$ cat src/rtl/dram_cmd_sequencer.sv
// dram_cmd_sequencer: ACT -> RD/WR -> PRE command sequencer gated by saturating timing counters.
// Closed-page by default; define OPEN_PAGE_EN to leave rows open and track the open row.
module dram_cmd_sequencer #(
  parameter int tRC        = 115,
  parameter int tRAS       = 76,
  parameter int tRP        = 39,
  parameter int tRCD       = 39,
  parameter int tRTP       = 18,
  parameter int tCWD       = 38,
  parameter int tBURST     = 8,
  parameter int tWR        = 30,
  parameter int tCCD_L     = 12,
  parameter int tCCD_L_WR  = 48,
  parameter int tCCD_L_WTR = 70,
  parameter int tCCD_L_RTW = 16
) (
  input  logic        clk,
  input  logic        rst_n,
  input  logic        req_valid,
  output logic        req_ready,
  input  logic        req_op,
  input  logic [2:0]  req_bg,
  input  logic [1:0]  req_bank,
  input  logic [15:0] req_row,
  input  logic [9:0]  req_col,
  output logic        cmd_valid,
  output logic [2:0]  cmd_code,
  output logic [2:0]  cmd_bg,
  output logic [1:0]  cmd_bank,
  output logic [15:0] cmd_row,
  output logic [9:0]  cmd_col,
  output logic        busy
);
  function automatic int mx(input int a, input int b);
    return a > b ? a : b;
  endfunction
  localparam int WR_PRE = tCWD + tBURST + tWR;
  localparam int TMAX = mx(mx(mx(tRC, tRAS), mx(tRP, tRCD)), mx(mx(tRTP, WR_PRE),
                        mx(mx(tCCD_L, tCCD_L_WR), mx(tCCD_L_WTR, tCCD_L_RTW))));
  localparam int TW = $clog2(TMAX + 1);
  localparam logic [1:0] IDLE = 2'd0, ISSUE_ACT = 2'd1, ISSUE_COL = 2'd2, ISSUE_PRE = 2'd3;
  localparam logic [2:0] C_NOP = 3'd0, C_ACT = 3'd1, C_RD = 3'd2, C_PRE = 3'd4;
  function automatic logic [TW-1:0] ld(input logic [TW-1:0] cur, input int v);
    return cur > TW'(v) ? cur : TW'(v);
  endfunction
  function automatic logic [TW-1:0] dec(input logic [TW-1:0] cur);
    return cur != '0 ? cur - TW'(1) : '0;
  endfunction
  logic [1:0]    state_q, state_d;
  logic [TW-1:0] act_tmr_q, act_tmr_d, col_tmr_q, col_tmr_d, pre_tmr_q, pre_tmr_d;
  logic          op_q, op_d;
  logic [2:0]    bg_q, bg_d;
  logic [1:0]    bank_q, bank_d;
  logic [15:0]   row_q, row_d;
  logic [9:0]    col_q, col_d;
  logic          cmd_valid_q, cmd_valid_d;
  logic [2:0]    cmd_code_q, cmd_code_d, cmd_bg_q, cmd_bg_d;
  logic [1:0]    cmd_bank_q, cmd_bank_d;
  logic [15:0]   cmd_row_q, cmd_row_d;
  logic [9:0]    cmd_col_q, cmd_col_d;
`ifdef OPEN_PAGE_EN
  // x_tmr gates a column command of the opposite type to the previous one
  logic [TW-1:0] x_tmr_q, x_tmr_d;
  logic          last_op_q, last_op_d, open_q, open_d;
  logic [2:0]    open_bg_q, open_bg_d;
  logic [1:0]    open_bank_q, open_bank_d;
  logic [15:0]   open_row_q, open_row_d;
  logic          hit;
`endif
  always_comb begin
    state_d = state_q;
    act_tmr_d = dec(act_tmr_q);
    col_tmr_d = dec(col_tmr_q);
    pre_tmr_d = dec(pre_tmr_q);
    {op_d, bg_d, bank_d, row_d, col_d} = {op_q, bg_q, bank_q, row_q, col_q};
    {cmd_code_d, cmd_bg_d, cmd_bank_d, cmd_row_d, cmd_col_d} = '0;
`ifdef OPEN_PAGE_EN
    x_tmr_d = dec(x_tmr_q);
    last_op_d = last_op_q;
    {open_d, open_bg_d, open_bank_d, open_row_d} = {open_q, open_bg_q, open_bank_q, open_row_q};
    hit = open_q && open_bg_q == req_bg && open_bank_q == req_bank && open_row_q == req_row;
`endif
    unique case (state_q)
      IDLE: if (req_valid) begin
        {op_d, bg_d, bank_d, row_d, col_d} = {req_op, req_bg, req_bank, req_row, req_col};
`ifdef OPEN_PAGE_EN
        state_d = hit ? ISSUE_COL : open_q ? ISSUE_PRE : ISSUE_ACT;
`else
        state_d = ISSUE_ACT;
`endif
      end
      ISSUE_ACT: if (act_tmr_q == '0) begin
        {cmd_code_d, cmd_bg_d, cmd_bank_d, cmd_row_d} = {C_ACT, bg_q, bank_q, row_q};
        act_tmr_d = ld(act_tmr_d, tRC - 1);
        col_tmr_d = ld(col_tmr_d, tRCD - 1);
        pre_tmr_d = ld(pre_tmr_d, tRAS - 1);
        state_d = ISSUE_COL;
`ifdef OPEN_PAGE_EN
        x_tmr_d = ld(x_tmr_d, tRCD - 1);
        {open_d, open_bg_d, open_bank_d, open_row_d} = {1'b1, bg_q, bank_q, row_q};
`endif
      end
`ifdef OPEN_PAGE_EN
      ISSUE_COL: if ((op_q == last_op_q ? col_tmr_q : x_tmr_q) == '0) begin
`else
      ISSUE_COL: if (col_tmr_q == '0) begin
`endif
        {cmd_code_d, cmd_bg_d, cmd_bank_d, cmd_col_d} = {C_RD + {2'b0, op_q}, bg_q, bank_q, col_q};
        pre_tmr_d = ld(pre_tmr_d, op_q ? WR_PRE - 1 : tRTP - 1);
`ifdef OPEN_PAGE_EN
        col_tmr_d = ld(col_tmr_d, op_q ? tCCD_L_WR - 1 : tCCD_L - 1);
        x_tmr_d = ld(x_tmr_d, op_q ? tCCD_L_WTR - 1 : tCCD_L_RTW - 1);
        last_op_d = op_q;
        state_d = IDLE;
`else
        state_d = ISSUE_PRE;
`endif
      end
      default: if (pre_tmr_q == '0) begin
        {cmd_code_d, cmd_bg_d, cmd_bank_d} = {C_PRE, bg_q, bank_q};
        act_tmr_d = ld(act_tmr_d, tRP - 1);
`ifdef OPEN_PAGE_EN
        open_d = 1'b0;
        state_d = ISSUE_ACT;
`else
        state_d = IDLE;
`endif
      end
    endcase
    cmd_valid_d = cmd_code_d != C_NOP;
  end
  always_ff @(posedge clk or negedge rst_n) begin
    if (!rst_n) begin
      state_q <= IDLE;
      {act_tmr_q, col_tmr_q, pre_tmr_q} <= '0;
      {op_q, bg_q, bank_q, row_q, col_q} <= '0;
      {cmd_valid_q, cmd_code_q, cmd_bg_q, cmd_bank_q, cmd_row_q, cmd_col_q} <= '0;
`ifdef OPEN_PAGE_EN
      {x_tmr_q, last_op_q, open_q, open_bg_q, open_bank_q, open_row_q} <= '0;
`endif
    end else begin
      state_q <= state_d;
      {act_tmr_q, col_tmr_q, pre_tmr_q} <= {act_tmr_d, col_tmr_d, pre_tmr_d};
      {op_q, bg_q, bank_q, row_q, col_q} <= {op_d, bg_d, bank_d, row_d, col_d};
      {cmd_valid_q, cmd_code_q, cmd_bg_q, cmd_bank_q, cmd_row_q, cmd_col_q} <=
        {cmd_valid_d, cmd_code_d, cmd_bg_d, cmd_bank_d, cmd_row_d, cmd_col_d};
`ifdef OPEN_PAGE_EN
      {x_tmr_q, last_op_q, open_q, open_bg_q, open_bank_q, open_row_q} <=
        {x_tmr_d, last_op_d, open_d, open_bg_d, open_bank_d, open_row_d};
`endif
    end
  end
  assign req_ready = state_q == IDLE;
  assign busy = state_q != IDLE;
  assign {cmd_valid, cmd_code, cmd_bg, cmd_bank, cmd_row, cmd_col} =
    {cmd_valid_q, cmd_code_q, cmd_bg_q, cmd_bank_q, cmd_row_q, cmd_col_q};
endmodule

$ cat config.mk
export PLATFORM = ihp-sg13g2
export DESIGN_NAME = dram_cmd_sequencer
export DESIGN_NICKNAME = d
export VERILOG_FILES = /design/src/rtl/dram_cmd_sequencer.sv
export SDC_FILE = /design/constraint.sdc
export NUM_CORES = 1
export LEC_CHECK = 0
export BUFFER_PORTS_ARGS = -buffer_cell sg13g2_buf_4
export CAP_MARGIN = 20
export CORE_MARGIN = 22
export CORE_UTILIZATION = 30
export CTS_CLUSTER_DIAMETER = 100
export DETAILED_ROUTE_END_ITERATION = 8
export SLEW_MARGIN = 20
export SYNTH_ARGS = -nofsm -noshare
export SYNTH_HDL_FRONTEND = slang
export SYNTH_SLANG_ARGS = --single-unit
export TNS_END_PERCENT = 30
$ cat constraint.sdc
create_clock -name clk -period 1.09 [get_ports clk]
set_input_delay 0.0545 -clock clk [delete_from_list [all_inputs] [get_ports clk]]
set_output_delay 0.0545 -clock clk [all_outputs]
set_load 0.01 [all_outputs]
# Word-level counts from Yosys, hierarchy flattened
# Cells that the tools add are included.
[word_totals]
regBits = 90
wordCells = 80
out_inout_bits = 37
[op_classes]
magnitude_cmp = 5
n_reduce_logical = 13
muxes = 38
eq_ne = 5
add_sub_neg = 4
[ops]
columns = ["op", "n"]
rows = [
  ["$mux 7", 15],
  ["$mux 16", 2],
  ["$pmux 7 s2", 2],
  ["$logic_not 7->1", 3],
  ["$reduce_bool 7->1", 3],
  ["$sub 7x1->7 const B", 3],
  ["$mux 10", 2],
  ["$pmux 3 s3", 2],
  ["$mux 3", 5],
  ["$gt 7x6->1 const B", 2],
  ["$gt 7x7->1 const B", 2],
  ["$mux 2", 7],
  ["$pmux 2 s3", 2],
  ["$gt 7x7->1", 1],
  ["$ne 2x2->1 const B", 3],
  ["$reduce_and 4->1", 1],
  ["$reduce_bool 4->1", 1],
  ["$add 2x1->3 const A", 1],
  ["$reduce_bool 3->1", 1],
  ["$eq 2x1->1 const B", 1],
  ["$eq 2x2->1 const B", 1],
  ["$logic_not 2->1", 1],
  ["$reduce_and 2->1", 1],
  ["$reduce_bool 2->1", 1],
  ["other kinds (2)", 2],
]

# Longest topological paths before layout
# Gate-level depths: netlist (run 1).
[logic_depth]
depth_word = 6
depth_mapped = 7
mapped_depth_nobuf = 5

# Least setup slack after synthesis (run 1)
# No wires, ideal clock.
[synth_path]
kind = "register to register"
start = "reg col_tmr_q[4]"
end = "reg pre_tmr_q[1]"
setup_time_ns = 0.125
n_path_buf = 0
path_stages_with_launch = 6
t_required_ns = 0.965
slack_ns = -0.027
arrival_ns = 0.992
cell_sequence = "dfrbpq_1 or4_1 nor4_2 nand3_1 nor4_2 o21ai_1"
[synth_between]
elab_chain_cells = 3
[synth_lines]
columns = ["item", "line_no", "source"]
rows = [
  ["from (decl)", "50", "logic [TW-1:0] act_tmr_q, act_tmr_d, col_tmr_q, col_tmr_d, pre_tmr_q, pre_tmr_d;"],
  ["from (signal assigned)", "143", "{act_tmr_q, col_tmr_q, pre_tmr_q} <= {act_tmr_d, col_tmr_d, pre_tmr_d};"],
  ["$logic_not 7->1", "106", "ISSUE_COL: if (col_tmr_q == '0) begin"],
  ["$mux 7", "106", ""],
  ["$pmux 7 s2", "83", "unique case (state_q)"],
  ["via pre_tmr_d[1]", "50", ""],
  ["to (signal assigned)", "143", ""],
  ["to (decl)", "50", ""],
]
# The timed path passes the listed nets, and every way through them passes these cells.
# A chain may end at the register's enable or synchronous reset.

# Final worst setup path (run 1)
[layout_path]
start = "reg col_tmr_q[3]"
end = "reg pre_tmr_q[1]"
# The elaborated chain is that of the path after synthesis.

==> results of run 1 <==
-- flip-flops by register name, indices dropped and copies added (netlist names), 7 cells and up --
| signal | flops |
|---|---|
| row_q | 16 |
| act_tmr_q | 7 |
| pre_tmr_q | 7 |
| col_tmr_q | 7 |
| cmd_col | 10 |
| col_q | 10 |
| cmd_row | 16 |
-- tightest hold or removal path: stages --
cell     delay, ps
buf_4           60
mux2_1         110
nor2_1          50
a21oi_1         40
-- worst min-delay path by stage --
| stage | depth (start not counted) | slack (ps) | startpoint | to |
|---|---|---|---|---|
| floorplan | 0 | 150 | rst_n | act_tmr_q[0] |
| global placement | 2 | 250 | req_bank[1] | bank_q[1] |
| detailed placement | 2 | 250 | req_col[8] | col_q[8] |
| CTS | 4 | 50 | req_valid | state_q[0] |
| global route | 2 | 80 | rst_n | pre_tmr_q[6] |
| finish | 4 | 70 | req_valid | state_q[0] |
-- cells in the final DEF (no fill, tap or decap) --
cell type	count
nor2b_2	2
nor2_1	8
a21oi_1	9
buf_16	16
a221oi_1	2
nand2_1	8
buf_2	12
nor4_1	1
a21oi_2	2
a22oi_1	2
or2_1	6
dlygate4sd3_1	32
or4_1	2
nand2_2	1
dfrbpq_1	90
nand3b_1	1
a21o_1	4
and2_1	32
nand3_1	4
buf_8	2
nand2b_1	5
nor3_2	1
nor2_2	1
buf_1	47
nor2b_1	7
buf_4	78
xnor2_1	4
xor2_1	2
nor4_2	5
inv_1	14
and3_1	2
mux2_2	1
mux2_1	33
or3_1	3
nor3_1	12
o21ai_1	19
-- through the flow --
stage	cells	setup WS (ps)	util	hold WS (ps)	total power, mW
2_1_floorplan	287	-27.1	-	152	7.20
3_3_place_gp	409	13.7	0.378	249	7.88
3_5_place_dp	409	-41.5	0.378	250	7.96
4_1_cts	468	-15.8	0.443	53.1	11.3
5_1_grt	470	-97.1	0.447	75.5	11.8
6_report	470	-42.8	0.447	65.7	11.3
-- layout make-up --
type,count,area (µm²)
fillers,1191,11700
repair buffers,170,2130
flip-flops and latches,90,4410
multi-input cells,179,2090
inverters,8,43.5
clock buffers,17,749
clock inverters,6,32.7
-- layer usage --
| layer | track usage | part of all wire | vias to the layer above |
|---|---|---|---|
| Metal2 | 0.125 | 0.57 | 1168 |
| Metal1 | - | - | 1430 |
| Metal3 | 0.0721 | 0.42 | 44 |
| Metal4 | 0.000979 | 0.016 | 0 |
| Metal5 | 0 | 0 | - |
-- timing repair --
item	4_1_cts	5_1_grt
setup buffers	4	3
hold endpoints to repair	32	0
hold buffers	32	0
pin swaps	6	6
endpoints found under the setup margin	30	57
resized for setup	7	15
-- logic make-up (layout without fill, tap and decap cells) --
family / Yosys count / in the layout / synth area share
AO/OA/AOI/OAI: 38 / 38 / 0.0570
XOR/XNOR: 6 / 6 / 0.0133
buffers and inverters: 18 / 201 / 0.0188
flip-flops: 90 / 90 / 0.672
multiplexers: 34 / 34 / 0.0941
AND/OR/NAND/NOR: 101 / 101 / 0.145
-- where the power goes --
part	internal (mW)	total, mW	switching, mW
sequential	5.74	6.06	0.319
clock	2.21	3.22	1.01
combinational	1.14	2.06	0.925
total	9.09	11.3	2.25
==> results_dict.tcl, run 1 <==
set metrics [dict create \
    outcome "finished, violations left" \
    violations "fanout limit, setup timing" \
    syn_inst 287 \
    routed_wl_um 12500 \
    worstSetupEndpointType "flop" \
    rsz0062_at_grt "true" \
    r2r-end "pre_tmr_q[1]" \
    final_nets 501 \
    final-hold-violation-count 0 \
    gp_congestion 0.527 \
    crit_top_cell "nor4_2" \
    yosysWarnings 1 \
    critPathBufInv 1 \
    coreArea_mm2 0.0212 \
    drv_slew 0 \
    rows 38 \
    path_delay_family "simple AND/OR/NAND/NOR gates" \
    drtIter0Drc 80 \
    setup_tns_ps -111 \
    relSlewSlack 0.912 \
    ys.flop_type "dfrbpq_1" \
    final-setup-viol-count 5 \
    wl_metal3_um 5210 \
    drt-metal2-wl_um 7060 \
    grt-ovfl-total 0 \
    arrival_ps 1300 \
    r2r_start "col_tmr_q[3]" \
    via_per_inst 5.62 \
    track_usage 0.0478 \
    power.density_mw_per_mm2 1200 \
    wl_metal4_um 202 \
    drv_cap 0 \
    synth_top_area_frac 0.672 \
    fin_crit_ps 1130 \
    period_share 1.04 \
    numPortBuffers 71 \
    fin_area_mm2 0.00946 \
    first_pass_iters 4 \
    synth_most_common_cell "dfrbpq_1" \
    drtAntennaViolNets 0 \
    grt_pass1_wl_um 19500 \
    worstSetupStartpointType "flop" \
    ys_seq_area_frac 0.672 \
    crit_required_ps 1260 \
    crit_path_cell_trace "or4_1 -> nor4_2 -> buf_2 -> nand3_1 -> nor4_2 -> o21ai_1" \
    dieHeight_um 192 \
    ys_top_cells_by_area "dfrbpq_1 67%, mux2_1 9.4%, and2_1 4.4%" \
    post_drt_wl_per_cell_um 26.5 \
    critical_path.endpoint "pre_tmr_q[1]" \
    clk_pin_slew_ps 30 \
    dp_hpwl_um 9490 \
    crit_path_max_fanout 4 \
    synth_largest_area_cell "dfrbpq_1" \
    placed_area_mm2 0.00801 \
    htree_levels 4 \
    syn-num-nets 322 \
    grt_antenna_before_repair 0 \
    drv_fanout 1 \
    antenna_cells 0 \
    path_class "flop to flop" \
    leakage_nw 819 \
    drc 0 \
    cp_slowest_cell "or4_1" \
    cts.sinks 90 \
    cts_buffers 17 \
    fmax_mhz 883 \
    initial_utilization 0.310 \
    yosys-top-cells-count "90 x dfrbpq_1, 34 x mux2_1, 32 x and2_1" \
    critical_path.startpoint "col_tmr_q[3]" \
    cts_tree "done" \
    clock_latency_ps 290 \
    grt_pass1_vias 2865 \
    r2r_cells 6 \
    syn_to_final_growth_pct 44.2 \
    nWellTaps 0 \
    cts_root_buffer "buf_8" \
    grt_max_degree 17 \
    critical-path-max-stage-delay_ps 220 \
    worst_slack_ps -42.8 \
    ys_ff_latch 90 \
    drive_gt1_frac 0.257 \
    vias 2642 \
    fp.dieW_um 192 \
    die_area_mm2 0.0368 \
    synth.distinct_cells 26 \
    syn-cell-area_mm2 0.00656 \
    regToRegSetupSlack_ps -40 \
    hold_path_class "input pin to flop" \
    cp.depth 6 \
    io_pins 72 \
    cts_buffer_depth 2 \
    worst_pin_slew_ps 220 \
    avgSynthCellArea_um2 22.9 \
    clock_skew_ps 2.62 \
    peakVddDrop_v 0.0151 \
]
(Power assumes the default switching activity.)
==> run 2: changes to the inputs <==
Settings changed: CORE_MARGIN 22 to 24.
==> run 2 against run 1 <==
Compared with the run above:
- the flow still finishes with violations (fanout limit, setup timing)
- non-clock buffer count shrank 1
- design area grew 0.59%
- hold slack gained 25 ps
- critical endpoint is now cmd_col[6]
- highest routed layer unchanged
- first-iteration DRC count grew 3.8%
- via count shrank 1.9%
- power shrank 1.2%
- sequential share of layout area shrank 0.24 points
- worst setup slack gained 17 ps
- sequential cell count is the same
- die area grew 4.2%
- clock-buffer cell count is the same
==> results_dict.tcl, run 2 (synthesis gave the netlist of run 1 again) <==
set metrics [dict create \
    hold_path_class "input pin to asynchronous set/reset pin" \
    gp_congestion 0.497 \
    grt_pass1_wl_um 19300 \
    drv_cap 0 \
    whs_ps 90.4 \
    drive_gt1_frac 0.262 \
    via_per_inst 5.53 \
    first_pass_iters 4 \
    coreArea_mm2 0.0212 \
    drv_slew 0 \
    cts_tree "done" \
    drv_fanout 1 \
    cts_root_buffer "buf_8" \
    grt_max_degree 17 \
    post_drt_wl_per_cell_um 26.3 \
    fmax_mhz 896 \
    fin_crit_ps 1120 \
    initial_utilization 0.309 \
    crit_required_ps 1260 \
    drc 0 \
    final-setup-viol-count 9 \
    layout_common_cells "88 x dfrbpq_1, 74 x buf_4, 48 x buf_1" \
    leakage_nw 820 \
    worstSetupEndpointType "flop" \
    cts.sinks 90 \
    die_area_mm2 0.0384 \
    fill_cells 1212 \
    fin_cells 469 \
    power.total_mw 11.2 \
    routed_wl_um 12300 \
    dp_hpwl_um 9350 \
    worstSetupStartpointType "flop" \
    antenna_cells 0 \
    final-hold-violation-count 0 \
    crit_path_max_fanout 8 \
    numPortBuffers 71 \
    layout_commonest_cell "dfrbpq_1" \
    worst_slack_ps -25.9 \
    outcome "finished, violations left" \
    io_pins 72 \
    rsz0062_at_grt "true" \
    relSlewSlack 0.916 \
    clock_latency_ps 300 \
    setup_tns_ps -210 \
    grt_antenna_before_repair 0 \
    final_core_util 0.448 \
    cts_buffers 17 \
    fp.dieW_um 196 \
    track_usage 0.0450 \
    placed_area_mm2 0.00801 \
    clock_skew_ps 12.9 \
    syn_to_final_growth_pct 45.0 \
    grt_pass1_vias 2773 \
    nWellTaps 0 \
    cts_buffer_depth 2 \
    fin_area_mm2 0.00951 \
    place_worst_setup_slack_ps -41.7 \
    clk_pin_slew_ps 30 \
    final_nets 500 \
    htree_levels 4 \
    drtAntennaViolNets 0 \
    period_share 1.02 \
    vias 2593 \
    drtIter0Drc 83 \
    rows 38 \
    peakVddDrop_v 0.0122 \
    violations "fanout limit, setup timing" \
    worst_pin_slew_ps 211 \
    path_class "flop to flop" \
    power.density_mw_per_mm2 1180 \
    dieHeight_um 196 \
    arrival_ps 1290 \
    grt-ovfl-total 0 \
    place_inst 409 \
]
-- run 2: cell count changes in the layout (fill, tap and decap cells not counted), sizes merged --
cell  change
buf       -1
-- run 2: routing by layer --
metal   global-route usage  routed length (µm)  up-vias
Metal4            0.000344                 105        0
Metal2               0.111                6920     1145
Metal1                   -                   -     1424
Metal5                   0                   0        -
Metal3              0.0725                5320       24
-- run 2: critical path, cell delays in order (launching register included) --
cell and delay, ps:
dfrbpq_1 170, or4_1 230, nor4_2 110, buf_4 140, buf_1 100, buf_8 90
buf_8 70, and2_1 80
-- run 2: where the power goes --
group	switching [mW]	total, mW	internal [mW]
Clock	0.997	3.21	2.21
Sequential	0.334	6.06	5.73
Combinational	0.834	1.93	1.10
Total	2.16	11.2	9.04
-- run 2: cell type report --
type | instances | area (µm²) | area share
Clock inverter | 6 | 32.7 | 0.00343
Sequential cell | 90 | 4410 | 0.464
Inverter | 8 | 43.5 | 0.00458
Clock buffer | 17 | 749 | 0.0788
Timing Repair Buffer | 169 | 2170 | 0.228
Multi-Input combinational cell | 179 | 2110 | 0.221
-- run 2: worst paths after layout --
check                              from     endpoint  slack (ps)  cells past startpoint
min reg2reg                   row_q[14]  cmd_row[14]         270                      1
max in group asynchronous         rst_n    cmd_valid         680                      3
max                        col_tmr_q[3]   cmd_col[6]         -30                      7
min                               rst_n     col_q[6]          90                      2
max reg2reg                col_tmr_q[3]   cmd_col[6]         -30                      7
min in group clk              req_valid   state_q[0]          90                      4
-- run 2: timing repair --
action                                  in CTS  in global routing
endpoints found under the setup margin      19                 53
resized for setup                            4                 23
setup buffers                                1                  5
endpoints found under the hold margin       32                  0
hold buffers                                32                  0
pin swaps                                    1                  8
==> run 3: changes to the inputs <==
Settings changed: CORE_UTILIZATION 30 to 31.
==> run 3 against run 2 <==
Compared with the run above:
- the run still ends with fanout limit, setup timing unresolved
- power is 0.76% higher
- critical path depth shrank 1
- first-iteration DRC count up 42%
- cell count increased by 0.85%
- worst setup slack worse by 29 ps
- non-clock buffer count up 4
- clock power barely moved
- routed wire length is 1.6% higher
- clock-buffer cell count stayed put
- register-to-register slack got worse by 30 ps
- sequential cell count unchanged
==> results_dict.tcl, run 3 (synthesis gave the netlist of run 1 again) <==
set metrics [dict create \
    path_delay_family "simple AND/OR/NAND/NOR gates" \
    combinationalPowerShare 0.179 \
    rows 37 \
    track_usage 0.0468 \
    cts_buffer_depth 2 \
    outcome "finished, violations left" \
    coreArea_mm2 0.0203 \
    vias 2669 \
    violations "fanout limit, setup timing" \
    post_drt_wl_per_cell_um 26.5 \
    numPortBuffers 71 \
    critical-path-max-stage-delay_ps 250 \
    r2r_start "col_tmr_q[3]" \
    relSlewSlack 0.904 \
    final-hold-violation-count 0 \
    fin_crit_ps 1140 \
    antenna_cells 0 \
    sw_frac_of_total 0.196 \
    crit_path_max_fanout 5 \
    drc 0 \
    die_area_mm2 0.0374 \
    fmax_mhz 874 \
    io_pins 72 \
    clock_latency_ps 290 \
    initial_utilization 0.322 \
    crit_top_cell "buf_1" \
    cp_slowest_cell "or4_1" \
    p_switching_mw 2.21 \
    power.density_mw_per_mm2 1190 \
    worst_pin_slew_ps 240 \
    first_pass_iters 4 \
    p_int_mw 9.08 \
    drive_gt1_frac 0.252 \
    grt_antenna_before_repair 0 \
    cp.depth 6 \
    cts_root_buffer "buf_8" \
    drv_cap 0 \
    worstHoldStart "req_valid" \
    regToRegSetupSlack_ps -50 \
    htree_levels 4 \
    power.total_mw 11.3 \
    fp.dieW_um 193 \
    routed_wl_um 12500 \
    drv_slew 0 \
    crit_required_ps 1260 \
    arrival_ps 1320 \
    worst_slack_ps -54.8 \
    rsz0062_at_grt "true" \
    cts_tree "done" \
    worstSetupStartpointType "flop" \
    worstSetupEndpointType "flop" \
    grt_pass1_vias 2847 \
    grt_pass1_wl_um 19500 \
    path_class "flop to flop" \
    holdPathStages 4 \
    fill_cells 1134 \
    dp_hpwl_um 9580 \
    drtIter0Drc 118 \
    peakVddDrop_v 0.0221 \
    grt_max_degree 17 \
    clock_skew_ps 7.59 \
    critPathBufInv 3 \
    holdPathEnd "state_q[0]" \
    period_share 1.05 \
    via_per_inst 5.64 \
    layout_commonest_cell "dfrbpq_1" \
    gp_congestion 0.519 \
    final-setup-viol-count 18 \
    layout_common_cells "90 x dfrbpq_1, 76 x buf_4, 52 x buf_1" \
    final_nets 504 \
    placed_area_mm2 0.00805 \
    grt-ovfl-total 0 \
    syn_to_final_growth_pct 45.0 \
    crit_path_cell_trace "or4_1 -> nor4_2 -> buf_1 -> buf_8 -> buf_1 -> and2_1" \
    r2r-end "cmd_col[4]" \
    drv_fanout 1 \
    seqPwrFrac 0.536 \
    hold_path_class "input pin to flop" \
    leakage_nw 763 \
    clk_pin_slew_ps 30 \
    fin_area_mm2 0.00951 \
    cts.sinks 90 \
    nWellTaps 0 \
    dieHeight_um 193 \
    r2r_cells 6 \
    clkPwrFrac 0.285 \
    cts_buffers 17 \
    drtAntennaViolNets 0 \
]
-- run 3: worst max path at each step --
stage                         endpoint    startpoint
after floorplan           pre_tmr_q[1]  col_tmr_q[4]
after global placement      cmd_row[7]  act_tmr_q[5]
after detailed placement    cmd_row[7]  act_tmr_q[5]
after CTS                 pre_tmr_q[1]  col_tmr_q[3]
after global routing      pre_tmr_q[1]  col_tmr_q[3]
final                       cmd_col[4]  col_tmr_q[3]
-- run 3: power by group through the flow --
stage	logic, mW	registers (mW)	clock network [mW]
final	2.02	6.05	3.22
after global routing	2.22	6.13	3.40
after CTS	1.92	6.06	3.28
after detailed placement	1.82	6.09	0
after global placement	1.77	6.07	0
after floorplan	1.14	6.06	0
-- run 3: worst min-delay path, cell delays in order --
cell and delay, ps:
buf_4 70, mux2_1 100, nor2_1 40, a21oi_1 40
-- run 3: repair_timing --
action | in CTS | in global routing
setup buffers | 0 | 5
hold buffers | 33 | 0
setup endpoints to repair | 22 | 51
endpoints found under the hold margin | 36 | 0
gates resized for setup | 4 | 16
pin swaps | 0 | 6
-- run 3: area by class of cell --
cell class                      instances  area (µm²)  area share
Clock buffer                           17         749      0.0788
Clock inverter                          6        32.7     0.00343
Inverter                                8        43.5     0.00458
Multi-Input combinational cell        179        2090       0.220
Sequential cell                        90        4410       0.464
Timing Repair Buffer                  173        2190       0.230
-- run 3: layer usage --
| metal | GRT usage | vias up | wire length, µm |
|---|---|---|---|
| Metal1 | - | 1436 | - |
| Metal2 | 0.116 | 1171 | 6720 |
| Metal3 | 0.0757 | 59 | 5580 |
| Metal4 | 0.000481 | 3 | 231 |
| Metal5 | 0 | - | 6 |
-- run 3: stage by stage --
stage	cells	setup TNS (ps)	hold slack, ps	worst slack (ps)	utilization
2_1_floorplan	287	-254	152	-27.1	-
3_3_place_gp	413	-120	249	-21.5	0.396
3_5_place_dp	413	-387	250	-34.1	0.396
4_1_cts	469	-109	51.5	-19.5	0.462
5_1_grt	473	-2240	44.5	-161	0.468
6_report	473	-463	68.5	-54.8	0.468
